$ cat src/rtl/hilo_acc_reg.sv
// rtl/hilo_acc_reg.sv - HI/LO result register pair with two-phase multiply-accumulate/subtract
// Accepts LOAD/MADD/MSUB results and direct HI/LO writes; accumulates run LO first, then HI with carry.
module hilo_acc_reg #(
    parameter int W = 32
) (
    input  logic           clk,
    input  logic           rst,
    input  logic           res_valid,
    input  logic [1:0]     res_op,
    input  logic [2*W-1:0] res_data,
    output logic           res_ready,
    input  logic           mt_hi,
    input  logic           mt_lo,
    input  logic [W-1:0]   mt_data,
    output logic [W-1:0]   hi_out,
    output logic [W-1:0]   lo_out,
    output logic           busy,
    output logic           done
);

    typedef enum logic [1:0] {
        IDLE   = 2'b00,
        ACC_LO = 2'b01,
        ACC_HI = 2'b10
    } state_t;

    localparam logic [1:0] OP_LOAD = 2'b00;
    localparam logic [1:0] OP_MADD = 2'b01;
    localparam logic [1:0] OP_MSUB = 2'b10;

    state_t       state;
    state_t       state_nxt;

    logic [W-1:0] hi_q;
    logic [W-1:0] lo_q;
    logic [W-1:0] cap_up;
    logic [W-1:0] cap_lo;
    logic         cap_sub;
    logic         carry;
    logic         done_q;

    logic         hs;
    logic         acc_start;
    logic [W:0]   lo_sum;
    logic [W-1:0] hi_sum;
    logic [W-1:0] carry_ext;

    // State machine: next-state and handshake decode
    always_comb begin
        state_nxt = state;
        hs        = res_valid && (state == IDLE);
        acc_start = hs && ((res_op == OP_MADD) || (res_op == OP_MSUB));
        case (state)
            IDLE:    if (acc_start) state_nxt = ACC_LO;
            ACC_LO:  state_nxt = ACC_HI;
            ACC_HI:  state_nxt = IDLE;
            default: state_nxt = IDLE;
        endcase
    end

    always_ff @(posedge clk) begin
        if (rst) begin
            state <= IDLE;
        end else begin
            state <= state_nxt;
        end
    end

    // Low half uses a W+1 bit result so bit W is the carry-out (add) or borrow-out (sub)
    always_comb begin
        carry_ext = {{(W-1){1'b0}}, carry};
        if (cap_sub) begin
            lo_sum = {1'b0, lo_q} - {1'b0, cap_lo};
            hi_sum = hi_q - cap_up - carry_ext;
        end else begin
            lo_sum = {1'b0, lo_q} + {1'b0, cap_lo};
            hi_sum = hi_q + cap_up + carry_ext;
        end
    end

    always_ff @(posedge clk) begin
        if (rst) begin
            hi_q    <= '0;
            lo_q    <= '0;
            cap_up  <= '0;
            cap_lo  <= '0;
            cap_sub <= 1'b0;
            carry   <= 1'b0;
            done_q  <= 1'b0;
        end else begin
            done_q <= 1'b0;
            case (state)
                IDLE: begin
                    if (hs) begin
                        // A handshake wins over any direct write on the same edge
                        case (res_op)
                            OP_LOAD: begin
                                hi_q   <= res_data[2*W-1:W];
                                lo_q   <= res_data[W-1:0];
                                done_q <= 1'b1;
                            end
                            OP_MADD, OP_MSUB: begin
                                cap_up  <= res_data[2*W-1:W];
                                cap_lo  <= res_data[W-1:0];
                                cap_sub <= res_op[1];
                                carry   <= 1'b0;
                            end
                            default: ;
                        endcase
                    end else begin
                        if (mt_hi) hi_q <= mt_data;
                        if (mt_lo) lo_q <= mt_data;
                    end
                end
                ACC_LO: begin
                    lo_q  <= lo_sum[W-1:0];
                    carry <= lo_sum[W];
                end
                ACC_HI: begin
                    hi_q   <= hi_sum;
                    done_q <= 1'b1;
                end
                default: ;
            endcase
        end
    end

    assign res_ready = (state == IDLE);
    assign busy      = !res_ready;
    assign hi_out    = hi_q;
    assign lo_out    = lo_q;
    assign done      = done_q;

endmodule

$ cat config.mk
export PLATFORM = ihp-sg13g2
export DESIGN_NAME = hilo_acc_reg
export DESIGN_NICKNAME = d
export VERILOG_FILES = /design/src/rtl/hilo_acc_reg.sv
export SDC_FILE = /design/constraint.sdc
export NUM_CORES = 1
export LEC_CHECK = 0
export BUFFER_PORTS_ARGS = -buffer_cell sg13g2_buf_2
export CAP_MARGIN = 40
export CORE_MARGIN = 24
export CORE_UTILIZATION = 25
export DETAILED_ROUTE_END_ITERATION = 8
export PLACE_DENSITY = 0.46
export SKIP_LAST_GASP = 1
export SLEW_MARGIN = 20
export SYNTH_ARGS = -nofsm -noshare
export SYNTH_HDL_FRONTEND = slang
export SYNTH_SLANG_ARGS = --single-unit
$ cat constraint.sdc
create_clock -name clk -period 3.2 [get_ports clk]
set_input_delay 0.64 -clock clk [delete_from_list [all_inputs] [get_ports clk]]
set_output_delay 0.64 -clock clk [all_outputs]
set_load 0.05 [all_outputs]
# [Word level (Yosys, flattened, before mapping)]
# Cells that the tools add are included.
[word_totals] out_inout_bits=67 inputBits=103 elab_cells=55 ff_bits=133
[classes] n_eq_ne=10 mux=18 addsub=6 reduce_logical=13
[ops] operator="32-bit two-way mux" count=7
[ops] operator="32-bit one-hot mux with 2 select lines" count=2
[ops] operator="32-bit by 32-bit adder with 33-bit output" count=1
[ops] operator="33-bit two-way mux" count=1
[ops] operator="32-bit by 32-bit subtractor with 33-bit output" count=1
[ops] operator="32-bit by 1-bit adder with 32-bit output" count=1
[ops] operator="32-bit adder" count=1
[ops] operator="32-bit by 1-bit subtractor with 32-bit output" count=1
[ops] operator="32-bit subtractor" count=1
[ops] operator="3-bit AND reduction" count=4
[ops] operator="2-bit by 1-bit inequality test with 1-bit output, second input constant" count=3
[ops] operator="3-bit by 1-bit inequality test with 1-bit output, second input constant" count=2
[ops] operator="2-bit by 1-bit equality test with 1-bit output, second input constant" count=2
[ops] operator="2-bit equality test, second input constant" count=2
[ops] operator="2-bit logical NOT" count=2
[ops] operator="1-bit two-way mux" count=4
[ops] operator="1-bit one-hot mux with 2 select lines" count=2
[ops] operator="2-bit one-hot mux with 2 select lines" count=1
[ops] operator="2-bit nonzero test" count=2
[ops] operator="3-bit by 2-bit inequality test with 1-bit output, second input constant" count=1
[ops] operator="1-bit logical AND" count=2
[ops] operator="2-bit two-way mux" count=1
[ops] operator="2-bit OR reduction" count=1
[ops] operator="1-bit logical NOT" count=1
[ops] operator="1-bit logical OR" count=1

# [Logic depth before layout (Yosys ltp)]
# Gate-level depths: netlist of run 1.
[logic_depth] depth_word=5 depth_mapped=26 ltp_nobuf=18

# [Least setup slack after synthesis of run 1]
# OpenSTA, ideal clock, no wires.
[synth_timing] path_type="register -> register" from="register cap_lo[0]" to="register carry" period_less_slack_ps=3052 required_ps=3079 setup_time_ps=121 setup_slack_ps=148 t_arrival_ps=2931 n_path_buf=8 path_stages_with_launch=27 cell_sequence="dfrbpq_1 buf_16 nor4_2 buf_8 and4_2 buf_8 and4_1 buf_8 and2_1 buf_1 xnor2_1 a221oi_1 nor2_1 o21ai_1 nor2b_1 a21o_1 buf_1 nand4_1 and4_1 buf_2 a221oi_1 o21ai_1 a21o_1 buf_4 o21ai_1 a221oi_1 nor2_1"
[synth_via] elab_chain_cells=3 word_cells_on_any_way=4 cone_classes="2 x add/sub; 2 x mux"
[synth_lines] element="from (decl)" line_no="37" source="logic [W-1:0] cap_lo;"
[synth_lines] element="from (signal assigned)" line_no="104" source="cap_lo <= res_data[W-1:0];"
[synth_lines] element="32-bit by 32-bit adder with 33-bit output / 32-bit by 32-bit subtractor with 33-bit output (equally long branches)" line_no="76, 73"
[synth_lines] element="33-bit two-way mux *" line_no="72" source="if (cap_sub) begin"
[synth_lines] element="1-bit one-hot mux with 2 select lines *" line_no="92" source="case (state)"
[synth_lines] element="to (signal assigned)" line_no="117" source="carry <= lo_sum[W];"
[synth_lines] element="to (decl)" line_no="39" source="logic carry;"
# Mark *: on every way between the ends. The rest lies on a longest branch, timed or not.
# A chain may end at the register's enable or synchronous reset.

# [Final worst setup path of run 1]
[layout_timing] from="register cap_lo[3]" to="register carry"
# The elaborated chain is that of the path after synthesis.

==> metrics.md, run 1 <==
| Metric | Value |
|---|---|
| Number of global-route vias before repair | `14,071` |
| Post-synthesis cell area | `23,200 um2` |
| Post-route DRC violation count | `0` |
| LEAKAGE | `4.11 uW` |
| Largest net degree at the start of global routing | `17` |
| Area contributors post-synth | `dfrbpq_1, a21oi_1, nand2_1` |
| Clock root cell | `buf_16` |
| Latest clock arrival within the worst-skew pair | `0.30 ns` |
| Area delta synth->final | `20.8%` |
| Power per cell area | `269 nW/um2` |
| Seq cells post-synth | `133` |
| Proportion of layout cells with a drive suffix above 1 | `0.127` |
| Post-synth top area cell | `dfrbpq_1` |
| Hold Path Class | `register to register` |
| Synth Instances | `1,954` |
| Synth Area per Inst | `11.9 um2` |
| Tcrit/Tclk final | `0.999` |
| Die W | `353 um` |
| Worst EP required | `approximately 3.4 ns` |
| First-pass GRT wire length | `107,000 um` |
| Seq/Total Area, Yosys | `0.280` |
| Worst Setup End Kind | `register` |
| Aggregate global-route resource usage | `0.0764` |
| Netlist cell types | `38` |
| Die H | `around 350 um` |
| WP data arrival | `3.37 ns` |
| Post-DRT Antenna Nets | `0` |
| Die area | `125,000 um2` |
| Clk sinks | `133` |
| Hold path cells | `2` |
| Worst r2r path cells | `19` |
| Starting Density | `0.252` |
| Max-fanout violation count | `1` |
| Period minus WS final | `3.20 ns` |
| Worst clock skew | `between 0.006 and 0.007 ns` |
| WHS | `0.301 ns` |
| HPWL Detailed | `62,700 um` |
| Max Clk Rate | `about 0.31 GHz` |
| Final setup vio count | `0` |
| First-pass DRT Iterations | `5` |
| Startpoint Class | `register` |
| CTS H-Tree Depth | `5` |
| Multi-input logic area | `14,400 um2` |
| Avg Vias per Cell | `approximately 6.1` |
| Main synth FF type | `dfrbpq_1` |
| Commonest non-fill, non-tap cells in the layout | `nand2_1, buf_1, a21oi_1` |
| Unrepaired setup endpoints after global routing | `true` |
| Metal2 wire length | `30,900 um` |
| Uppermost layer routed | `Metal5` |
| Initial antenna violation count | `0` |
| Metal3 WL | `43,500 um` |
| FP Rows | `80` |
| Crit Path Max Fanout | `5` |
| Clock transition at path regs | `~0.020 ns` |
| Hold Fails Final Rpt | `0` |
| Hold-fix buffers, CTS | `0` |
| Setup CP Type | `register to register` |
| Gpl congestion | `between 0.5 and 0.6` |
| Max Slew Vio Count | `0` |
| Worst-case clock buffer depth | `3` |
| CTS tree | `done` |
| N_diodes | `0` |
| Num CTS Buffers | `49` |
| Routed vias | `14,095` |
| Most common cell after layout, fill and taps aside | `nand2_1` |
| Fillers | `6,441` |
| Detail Route Metal4 WL | `between 1000 and 1500 um` |
| Slew @ Worst Pin | `0.695 ns` |
| Number of max-cap violations | `0` |
| TAP cells | `0` |
| Grt total ovfl | `0` |
| Post-Route Setup TNS | `0 ns` |
| Max IR drop VDD | `3000 uV` |
| WL final | `75,700 um` |
| Outcome | `finished with violations` |
| Share of the synthesized area in the top cell type | `0.280` |
| Rel. slew slack | `0.723` |
| YS warnings | `1` |
| Drt initial violations | `715` |
| Register area | `6520 um2` |
| I/O pins | `170` |
| IO buf count | `around 170` |
| Nets | `~2,400` |
| Post-DR wirelength/cell | `32.6 um` |
| Failing checks | `max-fanout violations` |
| Core Area | `roughly 90,000 um2` |
[Yosys cell counts, types with 2 or more instances]
| cell | n |
|---|---|
| nand2_1 | 285 |
| a21oi_1 | 238 |
| buf_1 | 196 |
| o21ai_1 | 184 |
| nor2_1 | 178 |
| dfrbpq_1 | 133 |
| inv_1 | 77 |
| nand3_1 | 77 |
| xnor2_1 | 74 |
| nor3_1 | 62 |
| a221oi_1 | 45 |
| and2_1 | 43 |
| buf_2 | 43 |
| a21o_1 | 42 |
| nor2b_1 | 37 |
| nand2b_1 | 36 |
| a22oi_1 | 34 |
| xor2_1 | 32 |
| nand4_1 | 21 |
| or2_1 | 16 |
| mux2_1 | 14 |
| and3_1 | 12 |
| nand3b_1 | 11 |
| and4_1 | 10 |
| nor4_1 | 10 |
| or3_1 | 10 |
| buf_4 | 8 |
| or4_1 | 6 |
| nor4_2 | 4 |
| buf_8 | 3 |
| nor2_2 | 3 |
| nor3_2 | 3 |
| buf_16 | 2 |
[area by class of cell]
class | instances | area share
repair buffers | 433 | 0.127
multi-input cells | 1490 | 0.511
flip-flops and latches | 133 | 0.232
clock inverters | 5 | 0.000969
clock buffers | 49 | 0.0792
inverters | 78 | 0.0152
tie cells | 133 | 0.0344
[metrics by stage]
stage	setup slack (ns)	power, uW	utilization	std cells	cell area (um2)
2_1_floorplan	0.148	3900	-	2086	24200
3_3_place_gp	-0.153	4370	0.272	2203	25100
3_5_place_dp	-0.145	4380	0.272	2203	25100
4_1_cts	-0.0339	7450	0.298	2269	27500
5_1_grt	-0.178	7870	0.305	2321	28100
6_report	0.00162	7560	0.305	2321	28100
[worst paths after layout]
path,start,end,slack (ns)
hold reg to reg,cap_up[22],cap_up[22],0.30
hold / removal,cap_up[22],cap_up[22],0.30
setup / recovery,cap_lo[3],carry,0.002
setup reg to reg,cap_lo[3],carry,0.002
[critical path, cell delays in order, from the launching register on]
cell      delay (ns)
dfrbpq_2        0.20
nor4_2          0.24
and4_2          0.28
and4_2          0.20
nand4_1         0.23
buf_2           0.16
o21ai_1         0.11
xor2_1          0.20
a22oi_1         0.15
o21ai_1         0.13
o21ai_1         0.15
nand2_1         0.08
a21o_1          0.09
nand4_1         0.14
a221oi_1        0.20
o21ai_1         0.09
a21o_1          0.14
buf_1           0.08
a221oi_1        0.13
nor2_1          0.06
[sequential cells by signal (all words and copies together), names as in the netlist]
| register | flops |
|---|---|
| cap_lo | 32 |
| cap_sub | 1 |
| cap_up | 32 |
| carry | 1 |
| done | 1 |
| hi_out | 32 |
| lo_out | 32 |
| state | 2 |
[power breakdown]
| part | switching (uW) | total, uW | internal (uW) |
|---|---|---|---|
| clock network | 811 | 3030 | 2220 |
| registers | 126 | 2550 | 2420 |
| logic | 1240 | 1980 | 737 |
| total | 2180 | 7560 | 5380 |
[routing by layer]
layer,global-route usage,vias to the layer above
Metal5,0,-
Metal4,0.000301,13
Metal3,0.162,252
Metal2,0.140,6562
Metal1,-,7268
[what timing repair did]
action	CTS	global route
pin swaps	7	68
resized for setup	2	50
endpoints found under the setup margin	9	16
setup buffers	12	53
[logic make-up after synthesis]
logic type,Yosys count,share of synthesized area
AO/OA/AOI/OAI,544,0.232
XOR/XNOR,106,0.0662
buffers and inverters,330,0.108
flip-flops,133,0.280
multiplexers,14,0.0109
other,1,0.000312
AND/OR/NAND/NOR,826,0.301
Note: power is estimated with default switching activity, not from simulation.
==> run 2: changes to the inputs <==
- SETUP_SLACK_MARGIN: unset -> 0.5
==> run 2 against run 1 <==
Effect of this change:
- the run ends with max-fanout violations, negative setup slack unresolved
- critical endpoint is now lo_out[7]
- cell area up 3.8%
- cell count rose by 4.0%
- largest power group unchanged
- critical path type unchanged
- non-clock buffer count grew 92
- sequential cell count is the same
- power is 1.9% higher
- worst hold slack better by 0.0043 ns
- critical path depth is 16 higher
- wire length is 2.0% higher
==> metrics.md, run 2 (synthesized netlist as in run 1, its figures left out) <==
| Metric | Value |
|---|---|
| Setup slack, reg-to-reg | `-0.18 ns (-0.18 ns)` |
| Max IR drop VDD | `9400 uV (+210%)` |
| Worst-case clock buffer depth | `3 (unchanged)` |
| WL final | `77,200 um (+2.0%)` |
| I/O pins | `170 (unchanged)` |
| Drt initial violations | `851 (+19%)` |
| Worst EP required | `3.37 ns (about the same)` |
| Post-route DRC violation count | `0 (unchanged)` |
| Area delta synth->final | `25.4%` |
| CTS H-Tree Depth | `5 (unchanged)` |
| First-pass GRT wire length | `110,000 um (+2.3%)` |
| Failing checks | `max-fanout violations, negative setup slack` |
| Core Area | `92,200 um2 (unchanged)` |
| Metal4 Track Usage GR | `0.000569 (+0.000268)` |
| Hold Path Class | `register to register` |
| Pre-CTS worst setup slack | `-0.151 ns (-0.00652 ns)` |
| Commonest non-fill, non-tap cells in the layout | `buf_1, nand2_1, a21oi_1` |
| Worst clock skew | `0.00861 ns (+0.00166 ns)` |
| Clock root cell | `buf_16` |
| Die area | `125,000 um2 (unchanged)` |
| Proportion of layout cells with a drive suffix above 1 | `0.159 (+0.0324)` |
| Tcrit/Tclk final | `1.06 (+0.0560)` |
| Post-DR wirelength/cell | `32.0 um (-1.9%)` |
| Nets | `2,513 (+3.8%)` |
| Max Clk Rate | `0.296 GHz (-5.3%)` |
| Power per cell area | `264 nW/um2 (-1.8%)` |
| Metal3 Usage GRT | `0.159 (-0.00331)` |
| Startpoint Class | `register` |
| Setup CP Type | `register to register` |
| Hold-fix buffers, CTS | `0 (unchanged)` |
| Starting Density | `0.252 (unchanged)` |
| Max Slew Vio Count | `0 (unchanged)` |
| Metal3 WL | `42,600 um (-2.1%)` |
| WHS | `0.306 ns (+0.00427 ns)` |
| FP Rows | `80 (unchanged)` |
| Hold path cells | `1 (-1)` |
| Global routing Metal2 resource utilization | `0.147 (+0.00723)` |
| Detail Route Metal4 WL | `1940 um (+71%)` |
| Avg Vias per Cell | `6.03 (-0.76%)` |
| TAP cells | `0 (unchanged)` |
| Number of global-route vias before repair | `14,472 (+2.8%)` |
| Die W | `353 um (unchanged)` |
| Number of max-cap violations | `0 (unchanged)` |
| Clock transition at path regs | `0.02 ns (about the same)` |
| Outcome | `finished with violations` |
| N_diodes | `0 (unchanged)` |
| IO buf count | `169 (unchanged)` |
| Gpl congestion | `0.579 (+1.3%)` |
| Metal2 wire length | `31,700 um (+2.9%)` |
| Max-fanout violation count | `1 (unchanged)` |
| Die H | `353 um (unchanged)` |
| Most common cell after layout, fill and taps aside | `buf_1` |
| HPWL Detailed | `62,800 um (about the same)` |
| Post-DRT Antenna Nets | `0 (unchanged)` |
| Rel. slew slack | `0.831 (+0.108)` |
| Grt peak-use layer | `Metal3` |
| Hold Fails Final Rpt | `0 (unchanged)` |
| Grt total ovfl | `0 (unchanged)` |
| Crit-path max cell delay | `0.28 ns (about the same)` |
| Unrepaired setup endpoints after global routing | `true` |
| Fin worst setup slack | `-0.178 ns (-0.179 ns)` |
| Period minus WS final | `3.38 ns (+0.179 ns)` |
| Crit path max-delay cell type | `or4_1` |
| Clk sinks | `133 (unchanged)` |
| LEAKAGE | `4.06 uW (-1.0%)` |
| Worst r2r path cells | `35 (+16)` |
| Initial antenna violation count | `0 (unchanged)` |
| Slew @ Worst Pin | `0.424 ns (-0.271 ns)` |
| Num CTS Buffers | `49 (unchanged)` |
| Worst Setup End Kind | `register` |
| Largest net degree at the start of global routing | `17 (unchanged)` |
| Routed vias | `14,549 (+3.2%)` |
| First-pass DRT Iterations | `5 (unchanged)` |
| Latest clock arrival within the worst-skew pair | `0.30 ns (about the same)` |
| Total power | `7700 uW (+1.9%)` |
| Cell repeated most along the worst path | `buf_1` |
| Aggregate global-route resource usage | `0.0780 (+0.00154)` |
| CTS tree | `done` |
| Crit Path Max Fanout | `5 (unchanged)` |
| WP data arrival | `3.54 ns (+0.17 ns)` |
| Final setup vio count | `2 (+2)` |
-- run 2: path summary, 6_finish.rpt --
| check | to | from |
|---|---|---|
| max | lo_out[7] | cap_lo[0] |
| min | state[0] | state[0] |
| max reg2reg | lo_out[7] | cap_lo[0] |
| min reg2reg | state[0] | state[0] |
-- run 2: layout make-up --
| class | count | area [um2] |
|---|---|---|
| clock buffers | 50 | 2230 |
| fillers | 6349 | 63000 |
| repair buffers | 525 | 4320 |
| clock inverters | 5 | 27.2 |
| multi-input cells | 1490 | 14600 |
| inverters | 78 | 430 |
| flip-flops and latches | 133 | 6560 |
| tie cells | 133 | 965 |
-- run 2: metrics by stage --
step / cell area [um2] / cells / setup TNS, ns / utilization
finish: 29100 / 2414 / -0.194 / 0.316
global route: 29100 / 2414 / -1.32 / 0.316
CTS: 28400 / 2347 / 0 / 0.308
detailed placement: 25100 / 2190 / -0.304 / 0.272
global placement: 25100 / 2190 / -0.244 / 0.272
floorplan: 24300 / 2086 / 0 / -
-- run 2: power breakdown --
part | internal [uW] | total, uW | switching [uW]
clock network | 2220 | 3040 | 810
registers | 2430 | 2550 | 126
logic | 817 | 2110 | 1290
total | 5470 | 7700 | 2230
-- run 2: per-layer routing --
layer   part of all wire  up-vias
Metal1                 -     7462
Metal2              0.41     6723
Metal3              0.55      343
Metal4             0.025       21
Metal5             0.012        -
-- run 2: worst max-delay path, delay by kind of cell (launching register included) --
kind | cells | cell delay [ns]
buf+inv | 22 | 1.73
simple gates | 9 | 0.92
compound gates | 3 | 0.26
flops | 1 | 0.18
xor+xnor | 1 | 0.16
-- run 2: timing repair --
item	CTS	global route
endpoints found under the setup margin	25	36
setup buffers	102	67
pin swaps	90	89
gates resized for setup	56	61
==> run 3: changes to the inputs <==
- PLACE_DENSITY: 0.46 -> 0.5
==> run 3 against run 2 <==
Effect of this change:
- the run still ends with max-fanout violations, negative setup slack unresolved
- wire length grew 2.4%
- combinational power grew 6%
- count of clock-buffer cells in the layout grew 1
- critical path type unchanged
- critical endpoint is now lo_out[10]
- largest cell class unchanged
==> metrics.md, run 3 (synthesized netlist as in run 1, its figures left out) <==
| Metric | Value |
|---|---|
| Crit-path max cell delay | `0.26 ns (-0.02 ns)` |
| IO buf count | `169 (unchanged)` |
| CTS tree | `done` |
| Nets | `2,611 (+3.9%)` |
| Utilization after layout | `0.325 (+0.00864)` |
| Cell repeated most along the worst path | `buf_1` |
| Slew @ Worst Pin | `0.691 ns (+0.267 ns)` |
| N_diodes | `0 (unchanged)` |
| Max Slew Vio Count | `0 (unchanged)` |
| Grt total ovfl | `0 (unchanged)` |
| Rel. slew slack | `0.724 (-0.106)` |
| Number of max-cap violations | `0 (unchanged)` |
| LEAKAGE | `4.02 uW (-1.2%)` |
| Proportion of layout cells with a drive suffix above 1 | `0.162 (+0.00207)` |
| Hold Fails Final Rpt | `0 (unchanged)` |
| TAP cells | `0 (unchanged)` |
| Die H | `353 um (unchanged)` |
| Largest net degree at the start of global routing | `17 (unchanged)` |
| Avg Vias per Cell | `6.10 (+1.2%)` |
| CTS H-Tree Depth | `5 (unchanged)` |
| Commonest non-fill, non-tap cells in the layout | `buf_1, nand2_1, buf_2` |
| WHS | `0.294 ns (-0.0110 ns)` |
| FP Rows | `80 (unchanged)` |
| WP buf/inv | `29 (+32%)` |
| Starting Density | `0.252 (unchanged)` |
| Worst Min Path Start | `cap_up[29]` |
| Crit path max-delay cell type | `a221oi_1` |
| HPWL Detailed | `61,500 um (-2.1%)` |
| Cell family with the largest share of critical-path delay | `buffers and inverters` |
| Die W | `353 um (unchanged)` |
| Max Clk Rate | `0.289 GHz (-2.4%)` |
| Initial antenna violation count | `0 (unchanged)` |
| Latest clock arrival within the worst-skew pair | `0.30 ns (about the same)` |
| Post-route DRC violation count | `0 (unchanged)` |
| Power per cell area | `262 nW/um2 (-0.98%)` |
| Reg2Reg Launch Point | `cap_lo[0]` |
| I/O pins | `170 (unchanged)` |
| Clock transition at path regs | `0.02 ns (about the same)` |
| Worst clock skew | `0.0119 ns (+0.00331 ns)` |
| Max-fanout violation count | `1 (unchanged)` |
| Worst EP required | `3.37 ns (about the same)` |
| Max IR drop VDD | `10,800 uV (+15%)` |
| WL final | `79,000 um (+2.4%)` |
| Startpoint Class | `register` |
| Final setup vio count | `8 (+6)` |
| Gpl congestion | `0.578 (-0.10%)` |
| Hold path cells | `2 (+1)` |
| Number of global-route vias before repair | `14,795 (+2.2%)` |
| WP data arrival | `3.63 ns (+0.09 ns)` |
| Period minus WS final | `3.46 ns (+0.0834 ns)` |
| Most common cell after layout, fill and taps aside | `buf_1` |
| Outcome | `finished with violations` |
| FF-to-FF End | `lo_out[10]` |
| Fin area | `29,900 um2 (+2.7%)` |
| Area after DPL | `25,000 um2 (-0.24%)` |
| Post-DRT Antenna Nets | `0 (unchanged)` |
| Hold Path Class | `register to register` |
| Hold Path End | `cap_up[29]` |
| Routed vias | `15,323 (+5.3%)` |
| Worst r2r path cells | `37 (+5.7%)` |
| Worst Setup End Kind | `register` |
| Fillers | `6,312 (-0.58%)` |
| Fin worst setup slack | `-0.261 ns (-0.0834 ns)` |
| Clock root cell | `buf_16` |
| Die area | `125,000 um2 (unchanged)` |
| First-pass GRT wire length | `112,000 um (+1.6%)` |
| Unrepaired setup endpoints after global routing | `true` |
| Clk sinks | `133 (unchanged)` |
| Drt initial violations | `946 (+11%)` |
| Metal3 WL | `43,800 um (+2.8%)` |
| Area delta synth->final | `28.8%` |
| Crit Path Max Fanout | `5 (unchanged)` |
| Worst-case clock buffer depth | `3 (unchanged)` |
| Setup slack, reg-to-reg | `-0.26 ns (-0.08 ns)` |
| Setup CP Type | `register to register` |
| CP Launch Point | `cap_lo[0]` |
| First-pass DRT Iterations | `5 (unchanged)` |
| Num CTS Buffers | `49 (unchanged)` |
| Detail Route Metal4 WL | `3620 um (+86%)` |
| Failing checks | `max-fanout violations, negative setup slack` |
| Metal2 wire length | `31,500 um (-0.88%)` |
| Core Area | `92,200 um2 (unchanged)` |
| Post-DR wirelength/cell | `31.5 um (-1.6%)` |
| Aggregate global-route resource usage | `0.0786 (+0.000686)` |
| Tcrit/Tclk final | `1.08 (+0.0261)` |
==> run 3: changes by cell type in the layout (fill, tap and decap cells not counted), sizes merged <==
cell / delta
buf: +99
==> run 3: timing repair <==
action,CTS,global route
cloned,0,0
gates resized for setup,44,95
setup endpoints to repair,24,38
hold buffers,0,0
pin swaps,69,94
endpoints found under the hold margin,0,0
setup buffers,214,61
==> run 3: metal layers <==
metal	share of wire	track usage	vias to the layer above
Metal4	0.046	0.00341	17
Metal3	0.55	0.161	562
Metal1	-	-	7660
Metal5	0.0017	0	-
Metal2	0.40	0.148	7084
==> run 3: final cells by class <==
type	instances	area (um2)	share of cell area
flip-flops and latches	133	6570	0.219
multi-input cells	1490	14600	0.489
repair buffers	623	5060	0.169
inverters	78	441	0.0147
tie cells	133	965	0.0323
clock buffers	51	2240	0.0747
clock inverters	5	27.2	0.000909
==> run 3: worst reg2reg max path: cells and delay by family, from the launching register on <==
family	cells	stage delay [ns]
buf+inv	29	2.11
compound gates	3	0.47
simple gates	3	0.36
xor+xnor	2	0.20
flops	1	0.19
==> run 3: stage by stage <==
| stage | TNS, ns | std cells | total power, uW | setup slack, ns |
|---|---|---|---|---|
| 3_3_place_gp | 0 | 2182 | 4350 | 0.0540 |
| 3_5_place_dp | -0.0528 | 2182 | 4380 | -0.0335 |
| 4_1_cts | 0 | 2452 | 7610 | 0.107 |
| 2_1_floorplan | 0 | 2086 | 3920 | 0.264 |
| 6_report | -0.774 | 2513 | 7830 | -0.261 |
| 5_1_grt | -3.22 | 2513 | 8140 | -0.526 |
==> run 3: where the power goes <==
part | internal, uW | total [uW] | switching, uW
sequential | 2430 | 2550 | 125
clock | 2230 | 3040 | 811
combinational | 882 | 2240 | 1360
total | 5540 | 7830 | 2290
==> run 3: how the worst max path moves through the flow <==
stage	cells past startpoint	to
after floorplan	25	carry
after global placement	18	hi_out[31]
after detailed placement	19	carry
after CTS	40	lo_out[4]
after global routing	37	lo_out[10]
final	37	lo_out[10]
